$ cat src/rtl/s_axi_write.sv
// AXI4-Lite write slave for the sequencer register file: accepts AW/W in any order,
// writes bank0 via a one-cycle strobe or bank1 via req/ready, then returns a B response.
module s_axi_write #(
    parameter int ADDR_WIDTH        = 16,
    parameter int DATA_WIDTH        = 32,
    parameter int BANK1_INDEX_WIDTH = 2,
    parameter int BANK1_FIELD_WIDTH = 4,
    parameter int BANK0_SEL_WIDTH   = 8,
    parameter int BANK1_TIMEOUT     = 16,
    parameter int TIMEOUT_CNT_WIDTH = 5
) (
    input  logic                         clk,
    input  logic                         reset,
    input  logic [ADDR_WIDTH-1:0]        S_AXI_AWADDR,
    input  logic                         S_AXI_AWVALID,
    output logic                         S_AXI_AWREADY,
    input  logic [DATA_WIDTH-1:0]        S_AXI_WDATA,
    input  logic [DATA_WIDTH/8-1:0]      S_AXI_WSTRB,
    input  logic                         S_AXI_WVALID,
    output logic                         S_AXI_WREADY,
    output logic [1:0]                   S_AXI_BRESP,
    output logic                         S_AXI_BVALID,
    input  logic                         S_AXI_BREADY,
    output logic                         ext_bank0_in_we,
    output logic [BANK0_SEL_WIDTH-1:0]   ext_bank0_in_sel,
    output logic [DATA_WIDTH-1:0]        ext_bank0_in_data,
    output logic                         ext_bank1_in_req,
    output logic [BANK1_INDEX_WIDTH-1:0] ext_bank1_in_index,
    output logic [BANK1_FIELD_WIDTH-1:0] ext_bank1_in_field,
    output logic [DATA_WIDTH-1:0]        ext_bank1_in_data,
    input  logic                         ext_bank1_in_ready
);

    typedef enum logic [1:0] {ST_IDLE, ST_EXEC, ST_RESP} state_t;

    localparam logic [1:0] RESP_OKAY   = 2'b00;
    localparam logic [1:0] RESP_SLVERR = 2'b10;

    state_t                       r_state;
    logic                         r_aw_held;
    logic                         r_w_held;
    logic [ADDR_WIDTH-1:0]        r_addr;
    logic [DATA_WIDTH-1:0]        r_data;
    logic [DATA_WIDTH/8-1:0]      r_strb;
    logic [1:0]                   r_resp;
    logic [TIMEOUT_CNT_WIDTH-1:0] r_tcnt;

    logic                         w_aw_hs;
    logic                         w_w_hs;
    logic                         w_exec;
    logic                         w_full_strb;
    logic [1:0]                   w_bank;
    logic [BANK0_SEL_WIDTH-1:0]   w_sel;
    logic [BANK1_FIELD_WIDTH-1:0] w_field;
    logic [BANK1_INDEX_WIDTH-1:0] w_index;
    logic                         w_b0_ok;
    logic                         w_b1_ok;
    logic                         w_we;
    logic                         w_req;
    logic                         w_unused;

    assign S_AXI_AWREADY = (r_state == ST_IDLE) && !r_aw_held;
    assign S_AXI_WREADY  = (r_state == ST_IDLE) && !r_w_held;
    assign w_aw_hs       = S_AXI_AWVALID && S_AXI_AWREADY;
    assign w_w_hs        = S_AXI_WVALID && S_AXI_WREADY;

    assign w_full_strb = (r_strb == '1);
    assign w_bank      = r_addr[ADDR_WIDTH-1 -: 2];
    assign w_sel       = r_addr[6 +: BANK0_SEL_WIDTH];
    assign w_field     = r_addr[2 +: BANK1_FIELD_WIDTH];
    assign w_index     = r_addr[6 +: BANK1_INDEX_WIDTH];
    assign w_unused    = ^r_addr[1:0];

    assign w_b0_ok = w_full_strb && (w_bank == 2'b00) &&
                     ((w_sel == BANK0_SEL_WIDTH'(0)) || (w_sel == BANK0_SEL_WIDTH'(4)) ||
                      (w_sel == BANK0_SEL_WIDTH'(5)));
    assign w_b1_ok = w_full_strb && (w_bank == 2'b01) && (w_field < BANK1_FIELD_WIDTH'(4));

    // Strobe/req are decoded from latched state so they appear the cycle after both halves land.
    assign w_exec = (r_state == ST_EXEC);
    assign w_we   = w_exec && w_b0_ok;
    assign w_req  = w_exec && w_b1_ok;

    assign ext_bank0_in_we    = w_we;
    assign ext_bank0_in_sel   = w_we ? w_sel : '0;
    assign ext_bank0_in_data  = w_we ? r_data : '0;
    assign ext_bank1_in_req   = w_req;
    assign ext_bank1_in_index = w_req ? w_index : '0;
    assign ext_bank1_in_field = w_req ? w_field : '0;
    assign ext_bank1_in_data  = w_req ? r_data : '0;

    assign S_AXI_BVALID = (r_state == ST_RESP);
    assign S_AXI_BRESP  = S_AXI_BVALID ? r_resp : RESP_OKAY;

    always_ff @(posedge clk) begin
        if (reset) begin
            r_state   <= ST_IDLE;
            r_aw_held <= 1'b0;
            r_w_held  <= 1'b0;
            r_addr    <= '0;
            r_data    <= '0;
            r_strb    <= '0;
            r_resp    <= RESP_OKAY;
            r_tcnt    <= '0;
        end else begin
            case (r_state)
                ST_IDLE: begin
                    if (w_aw_hs) begin
                        r_addr    <= S_AXI_AWADDR;
                        r_aw_held <= 1'b1;
                    end
                    if (w_w_hs) begin
                        r_data   <= S_AXI_WDATA;
                        r_strb   <= S_AXI_WSTRB;
                        r_w_held <= 1'b1;
                    end
                    if ((r_aw_held || w_aw_hs) && (r_w_held || w_w_hs))
                        r_state <= ST_EXEC;
                end
                ST_EXEC: begin
                    if (w_b0_ok) begin
                        r_resp  <= RESP_OKAY;
                        r_state <= ST_RESP;
                    end else if (w_b1_ok) begin
                        if (ext_bank1_in_ready) begin
                            r_resp  <= RESP_OKAY;
                            r_tcnt  <= '0;
                            r_state <= ST_RESP;
                        end else if (r_tcnt == TIMEOUT_CNT_WIDTH'(BANK1_TIMEOUT - 1)) begin
                            r_resp  <= RESP_SLVERR;
                            r_tcnt  <= '0;
                            r_state <= ST_RESP;
                        end else begin
                            r_tcnt <= r_tcnt + 1'b1;
                        end
                    end else begin
                        r_resp  <= RESP_SLVERR;
                        r_state <= ST_RESP;
                    end
                end
                ST_RESP: begin
                    if (S_AXI_BREADY) begin
                        r_aw_held <= 1'b0;
                        r_w_held  <= 1'b0;
                        r_state   <= ST_IDLE;
                    end
                end
                default: r_state <= ST_IDLE;
            endcase
        end
    end

endmodule

$ cat config.mk
export PLATFORM = ihp-sg13g2
export DESIGN_NAME = s_axi_write
export DESIGN_NICKNAME = d
export VERILOG_FILES = /design/src/rtl/s_axi_write.sv
export SDC_FILE = /design/constraint.sdc
export NUM_CORES = 1
export LEC_CHECK = 0
export ABC_CLOCK_PERIOD_IN_PS = 1900
export BUFFER_PORTS_ARGS = -buffer_cell sg13g2_buf_2
export CAP_MARGIN = 10
export CORE_AREA = 22 22 132 135
export CTS_CLUSTER_SIZE = 6
export DETAILED_ROUTE_END_ITERATION = 8
export DIE_AREA = 0 0 154 157
export PLACE_DENSITY = 0.82
export SLEW_MARGIN = 10
export SYNTH_ARGS = -nofsm -noshare
export SYNTH_HDL_FRONTEND = slang
export SYNTH_SLANG_ARGS = --single-unit
$ cat constraint.sdc
create_clock -name clk -period 1.9 [get_ports clk]
set_input_delay 0.38 -clock clk [delete_from_list [all_inputs] [get_ports clk]]
set_output_delay 0.38 -clock clk [all_outputs]
set_load 0.005 [all_outputs]
==> results of run 1 <==
==> repair_timing <==
action,in CTS,in global routing
setup buffers,8,3
resized for setup,0,9
setup endpoints to repair,69,69
cloned,0,0
pin swaps,4,4
==> stage by stage <==
stage          hold WS (ns)  setup slack, ns
2_1_floorplan         0.261            0.584
3_3_place_gp          0.276            0.228
3_5_place_dp          0.291            0.192
4_1_cts               0.201           0.0502
5_1_grt               0.198          -0.0735
6_report              0.221           0.0734
==> routing by layer <==
layer | part of all wire [%] | routed length (µm) | vias up | track usage [%]
Metal2 | 56 | 8250 | 1433 | 22.8
Metal3 | 41 | 5990 | 68 | 12.2
Metal4 | 2.7 | 396 | 2 | 0
Metal1 | - | - | 1707 | -
Metal5 | 0.12 | 17 | - | 0
==> layout by cell type, fill, tap and decap left out <==
cell / instances
a21o_1: 1
nand2_1: 104
buf_4: 1
dfrbpq_1: 60
nand3b_1: 2
nor2_2: 2
tielo: 9
nor2_1: 6
or3_1: 1
inv_1: 10
or4_1: 1
nor2b_1: 3
and2_1: 72
tiehi: 60
or2_1: 2
and3_1: 2
o21ai_1: 9
buf_8: 19
buf_1: 36
nand2b_1: 7
nand4_1: 3
nor3_1: 9
nand3_1: 4
a21oi_1: 59
buf_2: 140
nor4_1: 1
a221oi_1: 2
==> worst max-delay path: stages, from the launching register on <==
cell	delay, ns
dfrbpq_1	0.18
nand4_1	0.17
or3_1	0.23
nor2_2	0.14
buf_1	0.19
and2_1	0.12
buf_2	0.08
==> kinds of logic (layout without fill, tap and decap cells) <==
group / after synthesis / after routing / share of synthesized area [%]
AOI/OAI and AO/OA: 71 / 71 / 11.3
other: 2 / 69 / 0.248
buffers and inverters: 42 / 206 / 7.05
DFF: 60 / 60 / 50.3
and+or+nand+nor: 219 / 219 / 31.2
==> path summary, 6_finish.rpt <==
path / start / end / slack [ns] / cells after the start
max: r_strb[0] / ext_bank0_in_data[5] / 0.07 / 6
min: S_AXI_AWADDR[5] / r_addr[5] / 0.22 / 3
max reg2reg: r_strb[0] / r_tcnt[2] / 0.51 / 6
min reg2reg: r_addr[2] / r_addr[2] / 0.30 / 2
==> power by group through the flow <==
stage | combinational (mW) | clock, mW | sequential, mW
floorplan | 0.193 | 0 | 1.89
global placement | 0.272 | 0 | 1.90
global route | 0.330 | 1.07 | 1.90
CTS | 0.285 | 1.02 | 1.89
finish | 0.290 | 1.00 | 1.89
detailed placement | 0.282 | 0 | 1.90
==> registers in the layout (all words and copies together) (netlist names) <==
name       flops
r_addr        14
r_aw_held      1
r_data        32
r_resp         1
r_state        2
r_strb         4
r_tcnt         5
r_w_held       1
==> layout make-up <==
| class | instances | area share (%) |
|---|---|---|
| flip-flops and latches | 60 | 36.9 |
| multi-input cells | 290 | 31.1 |
| repair buffers | 179 | 20.1 |
| tie cells | 69 | 6.28 |
| clock buffers | 17 | 4.92 |
| inverters | 6 | 0.410 |
| clock inverters | 4 | 0.273 |
==> flow_metrics.tcl, run 1 <==
set metrics [dict create \
    post_drt_wl_per_cell_um 23.4 \
    start_util_pct 48.5 \
    worst-setup-path-type "reg -> out" \
    total_power_mw 3.18 \
    grt.overflow.total 0 \
    setup_viol 0 \
    dieArea_mm2 0.0242 \
    area_delta_synth_final_pct 36.3 \
    yosysMostFrequentCell "nand2_1" \
    drive_gt1_share_pct 25.9 \
    yosysTopAreaCellShare_pct 50.3 \
    tns_ns 0 \
    netlist_instances 394 \
    peakVddDrop_uv 6820 \
    crit_required_ns 1.52 \
    antenna_cells 0 \
    yosys_warnings 1 \
    rsz0062_at_grt "yes" \
    cts_buffer_depth 2 \
    p_int_mw 2.60 \
    synth_top_cells_by_count "104 x nand2_1, 72 x and2_1, 60 x dfrbpq_1, 59 x a21oi_1, 20 x buf_1" \
    failed_checks "max-fanout violations" \
    fin_crit_ns 1.83 \
    p_leak_nw 293 \
    hold_buffers 0 \
    syn-mean-instance-area_um2 14.8 \
    clk_pin_slew_ns 0.03 \
    netlist_area_mm2 0.00585 \
    worstSetupEndpointType "primary output" \
    outcome "finished with violations" \
    max_freq_mhz 547 \
    worstPathMaxFanout 8 \
    drt_iter0_drc 206 \
    powerDensity_mw_per_mm2 399 \
    startpoint_type "flop" \
    routed_wl_um 14700 \
    nFillCells 667 \
    numCtsBuffers 17 \
    yosysUniqueCellTypes 27 \
    max-cap-violations 0 \
    yosysSeqAreaShare_pct 50.3 \
    hp-class "in -> reg" \
    grt_pass1_wl_um 22300 \
    boundaryPins 143 \
    switching_power_uw 581 \
    p_sw_share_pct 18.3 \
    nWellTaps 0 \
    port_buffers 131 \
    ff_latch_area_mm2 0.00294 \
    grt_pass1_vias 3325 \
    ys.flop_type "dfrbpq_1" \
    multiInputGateArea_mm2 0.00248 \
    clk_latency_ns 0.33 \
    instances_no_fill 625 \
    die-width_um 154 \
    tightest_slew_ns 0.423 \
    drv_fanout 1 \
    die_h_um 157 \
    yosys-top-cells-area "dfrbpq_1 50%, nand2_1 13%, and2_1 11%" \
    routabilityCongestion 0.585 \
    first_pass_iters 4 \
    slew_headroom_pct 83.1 \
    place_inst 595 \
    ant_nets 0 \
    ys_seq_elements 60 \
    p_seq_share_pct 59.4 \
    cts_root_buf "buf_4" \
    arrival_ns 1.45 \
    drc_errors 0 \
    rows 29 \
    core-area_mm2 0.0120 \
    fin_crit_sh_pct 96.1 \
    track_usage_pct 8.40 \
    dp_hpwl_um 11800 \
    nets 681 \
    yosysTopAreaCell "dfrbpq_1" \
    drv_slew 0 \
    antenna_found_initial 0 \
    cts_tree "built" \
    clkPwrFrac_pct 31.5 \
    final_util_pct 66.1 \
    combPwrFrac_pct 9.1 \
    finalHoldViolCount 0 \
    design_area_mm2 0.00797 \
    clock-skew-final_ns 0.00398 \
    vias_per_cell 5.14 \
    h-tree-depth 4 \
    dpl_cell_area_mm2 0.00743 \
    via_count 3210 \
    grt_max_degree 17 \
    cts_sinks 60 \
]
(Power assumes the default switching activity.)
==> run 2, diff against run 1 <==
--- a/config.mk
+++ b/config.mk
@@ -6,14 +6,15 @@
 export NUM_CORES = 1
 export LEC_CHECK = 0
 export ABC_CLOCK_PERIOD_IN_PS = 1900
-export BUFFER_PORTS_ARGS = -buffer_cell sg13g2_buf_2
 export CAP_MARGIN = 10
 export CORE_AREA = 22 22 132 135
 export CTS_CLUSTER_SIZE = 6
 export DETAILED_ROUTE_END_ITERATION = 8
 export DIE_AREA = 0 0 154 157
-export PLACE_DENSITY = 0.82
+export DONT_BUFFER_PORTS = 1
+export PLACE_DENSITY = 0.68
 export SLEW_MARGIN = 10
 export SYNTH_ARGS = -nofsm -noshare
 export SYNTH_HDL_FRONTEND = slang
 export SYNTH_SLANG_ARGS = --single-unit
+export TNS_END_PERCENT = 100
==> flow_metrics.tcl, run 2 (synthesis results as in run 1) <==
set metrics [dict create \
    antenna_cells 0 \
    rr_startpoint "r_state[0]" \
    drc_errors 0 \
    drive_gt1_share_pct 6.26 \
    routabilityCongestion 0.609 \
    worst-setup-path-type "reg -> out" \
    cts_tree "built" \
    grt_max_degree 62 \
    core-area_mm2 0.0120 \
    via_count 2634 \
    design_area_mm2 0.00670 \
    fin_crit_ns 1.75 \
    max-cap-violations 0 \
    die-width_um 154 \
    failed_checks "max-fanout violations" \
    largest_register "r_data" \
    whs_path_depth 1 \
    post-place-ws_ns 0.218 \
    die_h_um 157 \
    grt_pass1_wl_um 19300 \
    dpl_cell_area_mm2 0.00616 \
    p_leak_nw 359 \
    fin_crit_sh_pct 91.9 \
    powerDensity_mw_per_mm2 465 \
    r2r_cells 6 \
    peakVddDrop_uv 5890 \
    setup_viol 0 \
    clk_pin_slew_ns 0.03 \
    port_buffers 0 \
    dp_hpwl_um 10600 \
    startpoint_type "flop" \
    arrival_ns 1.37 \
    worstPathMaxFanout 8 \
    tns_ns 0 \
    rows 29 \
    hold_buffers 0 \
    slew_headroom_pct 85.5 \
    hold_start "reset" \
    max_freq_mhz 572 \
    first_pass_iters 4 \
    antenna_found_initial 0 \
    numCtsBuffers 17 \
    start_util_pct 48.5 \
    dieArea_mm2 0.0242 \
    mostFrequentLayoutCells "104 x nand2_1, 70 x and2_1, 60 x dfrbpq_1, 60 x tiehi, 59 x a21oi_1" \
    rsz0062_at_grt "no" \
    track_usage_pct 7.50 \
    clk_latency_ns 0.33 \
    ant_nets 0 \
    timing.rr.end "r_addr[12]" \
    tightest_slew_ns 0.364 \
    drt_iter0_drc 126 \
    crit_required_ns 1.52 \
    routed_wl_um 13100 \
    boundaryPins 143 \
    drv_fanout 1 \
    grt.overflow.total 0 \
    grt_pass1_vias 2709 \
    total_power_mw 3.11 \
    area_delta_synth_final_pct 14.5 \
    drv_slew 0 \
    vias_per_cell 5.50 \
    h-tree-depth 4 \
    nWellTaps 0 \
    nets 535 \
    largest_registers "r_data: 32 flops, r_addr: 14 flops, r_tcnt: 5 flops" \
    cts_root_buf "buf_4" \
    nFillCells 701 \
    final_util_pct 55.6 \
    cts_sinks 60 \
    clock-skew-final_ns 0.00438 \
    holdPathEnd "r_state[0]" \
    largest_register_ffs 32 \
    outcome "finished with violations" \
    cts_buffer_depth 2 \
    worstSetupEndpointType "primary output" \
    finalHoldViolCount 0 \
    timing.final.ws_setup_ns 0.153 \
    r2r_slack_ns 0.55 \
    hp-class "in -> reg" \
    final_common_cell "nand2_1" \
    post_drt_wl_per_cell_um 27.3 \
]
## run 2: cell count changes in the layout (fill, tap and decap cells not counted)
cell	delta
buf_1	-12
buf_4	+2
and2_2	+2
and2_1	-2
buf_2	-137
buf_8	+1
## run 2: worst max-delay path by stage
| stage | start | to |
|---|---|---|
| floorplan | r_state[0] | ext_bank0_in_data[22] |
| CTS | r_strb[3] | ext_bank0_in_data[0] |
| finish | r_addr[14] | ext_bank0_in_data[31] |
| global route | r_strb[0] | ext_bank1_in_data[20] |
| global placement | r_strb[3] | ext_bank1_in_data[10] |
| detailed placement | r_strb[3] | ext_bank0_in_data[0] |
## run 2: per-stage QoR
| step | hold WS, ns | cells |
|---|---|---|
| 3_3_place_gp | 0.279 | 450 |
| 5_1_grt | 0.0970 | 479 |
| 2_1_floorplan | 0.261 | 461 |
| 3_5_place_dp | 0.287 | 451 |
| 4_1_cts | 0.114 | 477 |
| 6_report | 0.111 | 479 |
## run 2: worst max-delay path: stages (launching register included)
cell	delay (ns)
dfrbpq_1	0.19
nor4_1	0.18
nand3_1	0.12
buf_4	0.10
nor2_2	0.07
buf_8	0.09
buf_1	0.15
and2_1	0.14
## run 2: power by group
part	total, mW	internal, mW	switching (mW)
clock network	0.992	0.639	0.353
logic	0.231	0.0821	0.148
registers	1.89	1.84	0.0432
## run 2: routing by layer
| metal | vias to the layer above | routed length [µm] | GRT usage [%] |
|---|---|---|---|
| Metal4 | 0 | 215 | 0.0977 |
| Metal5 | - | 0 | 0 |
| Metal2 | 1179 | 7170 | 19.4 |
| Metal3 | 43 | 5670 | 11.5 |
| Metal1 | 1412 | - | - |
## run 2: layout make-up
| type | count | area [µm²] | share of cell area, % |
|---|---|---|---|
| clock buffer | 17 | 392 | 5.85 |
| sequential | 60 | 2940 | 43.9 |
| clock inverter | 4 | 21.8 | 0.325 |
| inverter | 6 | 32.7 | 0.488 |
| multi-input combinational | 290 | 2480 | 37.1 |
| timing repair buffer | 33 | 325 | 4.85 |
| tie | 69 | 501 | 7.48 |
## run 2: repair_timing
item	CTS	global route
pin swaps	3	3
setup buffers	5	3
setup endpoints to repair	45	49
gates resized for setup	0	9
==> run 3, diff against run 2 <==
--- a/config.mk
+++ b/config.mk
@@ -12,6 +12,7 @@
 export DETAILED_ROUTE_END_ITERATION = 8
 export DIE_AREA = 0 0 154 157
 export DONT_BUFFER_PORTS = 1
+export MAX_ROUTING_LAYER = Metal4
 export PLACE_DENSITY = 0.68
 export SLEW_MARGIN = 10
 export SYNTH_ARGS = -nofsm -noshare
==> constraint.sdc (replaced) <==
create_clock -name clk -period 1.9 [get_ports clk]
set_input_delay 0.19 -clock clk [delete_from_list [all_inputs] [get_ports clk]]
set_output_delay 0.19 -clock clk [all_outputs]
set_load 0.005 [all_outputs]
==> flow_metrics.tcl, run 3 (synthesis results as in run 1) <==
set metrics [dict create \
    outcome "finished with violations" \
    failed_checks "max-fanout violations" \
    die_h_um 157 \
    dp_hpwl_um 10300 \
    start_util_pct 48.5 \
    path_common_cell "buf_8" \
    grt.overflow.total 0 \
    cts_root_buf "buf_4" \
    area_delta_synth_final_pct 29.8 \
    tightest_slew_ns 0.374 \
    largest_register "r_data" \
    worstSetupEndpointType "primary output" \
    routed_wl_um 14300 \
    setup_viol 0 \
    drc_errors 0 \
    fin_crit_sh_pct 90.1 \
    finalHoldViolCount 0 \
    ff_latch_area_mm2 0.00294 \
    clk_pin_slew_ns 0.03 \
    core-area_mm2 0.0120 \
    peakVddDrop_uv 4290 \
    busiest_layer "Metal2" \
    hp-class "in -> reg" \
    nFillCells 625 \
    nWellTaps 0 \
    grt_pass1_vias 3007 \
    crit_required_ns 1.71 \
    switching_power_uw 581 \
    grt_use_metal3_pct 11.8 \
    via_count 2939 \
    rows 29 \
    track_usage_pct 11.2 \
    post_drt_wl_per_cell_um 26.4 \
    grt_pass1_wl_um 20900 \
    slew_headroom_pct 85.1 \
    arrival_ns 1.52 \
    drv_fanout 1 \
    max_freq_mhz 584 \
    p_seq_share_pct 59.0 \
    antenna_found_initial 0 \
    r2r_cells 7 \
    startpoint_type "flop" \
    max_stage_delay_ns 0.26 \
    cts_buffer_depth 2 \
    max-cap-violations 0 \
    drt_iter0_drc 94 \
    boundaryPins 143 \
    r2r_slack_ns 0.43 \
    dieArea_mm2 0.0242 \
    crit_start "r_strb[2]" \
    worstPathMaxFanout 8 \
    die-width_um 154 \
    cp_cell_sequence "nand4_1 -> or3_1 -> nor2_2 -> buf_8 -> buf_8 -> buf_1 -> and2_1" \
    drv_slew 0 \
    rr_startpoint "r_state[0]" \
    powerDensity_mw_per_mm2 422 \
    largest_registers "r_data: 32 flops, r_addr: 14 flops, r_tcnt: 5 flops" \
    cts_sinks 60 \
    cp.depth 7 \
    rsz0062_at_grt "no" \
    drive_gt1_share_pct 4.26 \
    numCtsBuffers 17 \
    critPathBufInv 3 \
    fin_crit_ns 1.71 \
    p_int_mw 2.62 \
    h-tree-depth 4 \
    tns_ns 0 \
    nets 596 \
    p_sw_share_pct 18.1 \
    place_inst 452 \
    use_metal2_pct 21.6 \
    clk_latency_ns 0.33 \
    cts_tree "built" \
    timing.rr.end "r_data[18]" \
    instances_no_fill 540 \
    final_common_cell "nand2_1" \
    cp-endpoint "ext_bank1_in_data[2]" \
    antenna_cells 0 \
    worst-setup-path-type "reg -> out" \
    p_leak_nw 324 \
    cp_slowest_cell "or3_1" \
    grt_max_degree 59 \
    multiInputGateArea_mm2 0.00248 \
    largest_register_ffs 32 \
    clkPwrFrac_pct 31.3 \
    metal4_usage_pct 0 \
    port_buffers 0 \
    mostFrequentLayoutCells "104 x nand2_1, 72 x and2_1, 60 x dfrbpq_1, 60 x tiehi, 59 x a21oi_1" \
    first_pass_iters 4 \
    vias_per_cell 5.44 \
    ant_nets 0 \
    clock-skew-final_ns 0.00411 \
    routabilityCongestion 0.738 \
    path_delay_family "simple AND/OR/NAND/NOR gates" \
    combPwrFrac_pct 9.7 \
]
[run 3: cell types whose count changed in the layout (fill, tap and decap cells not counted)]
cell and change:
dlygate4sd3_1 +54, buf_1 +12, and2_1 +2, and2_2 -2
buf_2 -2, buf_4 -2, buf_8 -1
[run 3: per-layer routing]
layer   vias to the layer above  routed length [µm]
Metal1                     1534                   -
Metal2                     1357                7920
Metal3                       48                6070
Metal4                        0                 260
Metal5                        -                   0
[run 3: power by group through the flow]
stage / sequential, mW / clock [mW] / combinational, mW
after detailed placement: 1.91 / 0 / 0.221
after floorplan: 1.89 / 0 / 0.193
after global placement: 1.90 / 0 / 0.216
final: 1.89 / 1.00 / 0.312
after CTS: 1.89 / 1.02 / 0.306
after global routing: 1.90 / 1.08 / 0.354
[run 3: metrics by stage]
step	util (%)	worst slack [ns]	hold slack, ns	instance area [µm²]	total power [mW]
after floorplan	-	0.774	0.261	6330	2.08
after global routing	63.0	0.0837	0.0102	7590	3.33
after global placement	51.3	0.433	0.272	6180	2.12
after detailed placement	51.3	0.409	0.271	6180	2.13
after CTS	61.9	0.0485	0.0142	7460	3.22
final	63.0	0.189	0.0324	7590	3.20
[run 3: timing repair]
action                                 4_1_cts  5_1_grt
resized for setup                            0        0
setup buffers                                0        3
endpoints found under the hold margin       58        1
hold buffers                                53        1
setup endpoints to repair                    0       23
[run 3: how the worst min path moves through the flow]
stage          slack, ns         end  cells after the start          startpoint
2_1_floorplan       0.26   r_tcnt[4]                      2           r_tcnt[4]
3_3_place_gp        0.27   r_data[5]                      1               reset
3_5_place_dp        0.27   r_aw_held                      1               reset
4_1_cts             0.01   r_tcnt[4]                      3  ext_bank1_in_ready
5_1_grt             0.01  r_state[1]                      2        S_AXI_BREADY
6_report            0.03  r_state[1]                      2        S_AXI_BREADY
[run 3: area by class of cell]
class	count	area share [%]
clock buffer	17	5.16
clock inverter	4	0.287
inverter	6	0.430
multi-input combinational	290	32.7
sequential	60	38.7
tie	69	6.60
timing repair buffer	94	16.1
[run 3: worst register-to-register path: cells and delay by family (launching register included)]
kind	cells	stage delay, ns
buf+inv	3	0.52
flops	1	0.18
compound gates	1	0.08
simple gates	3	0.54
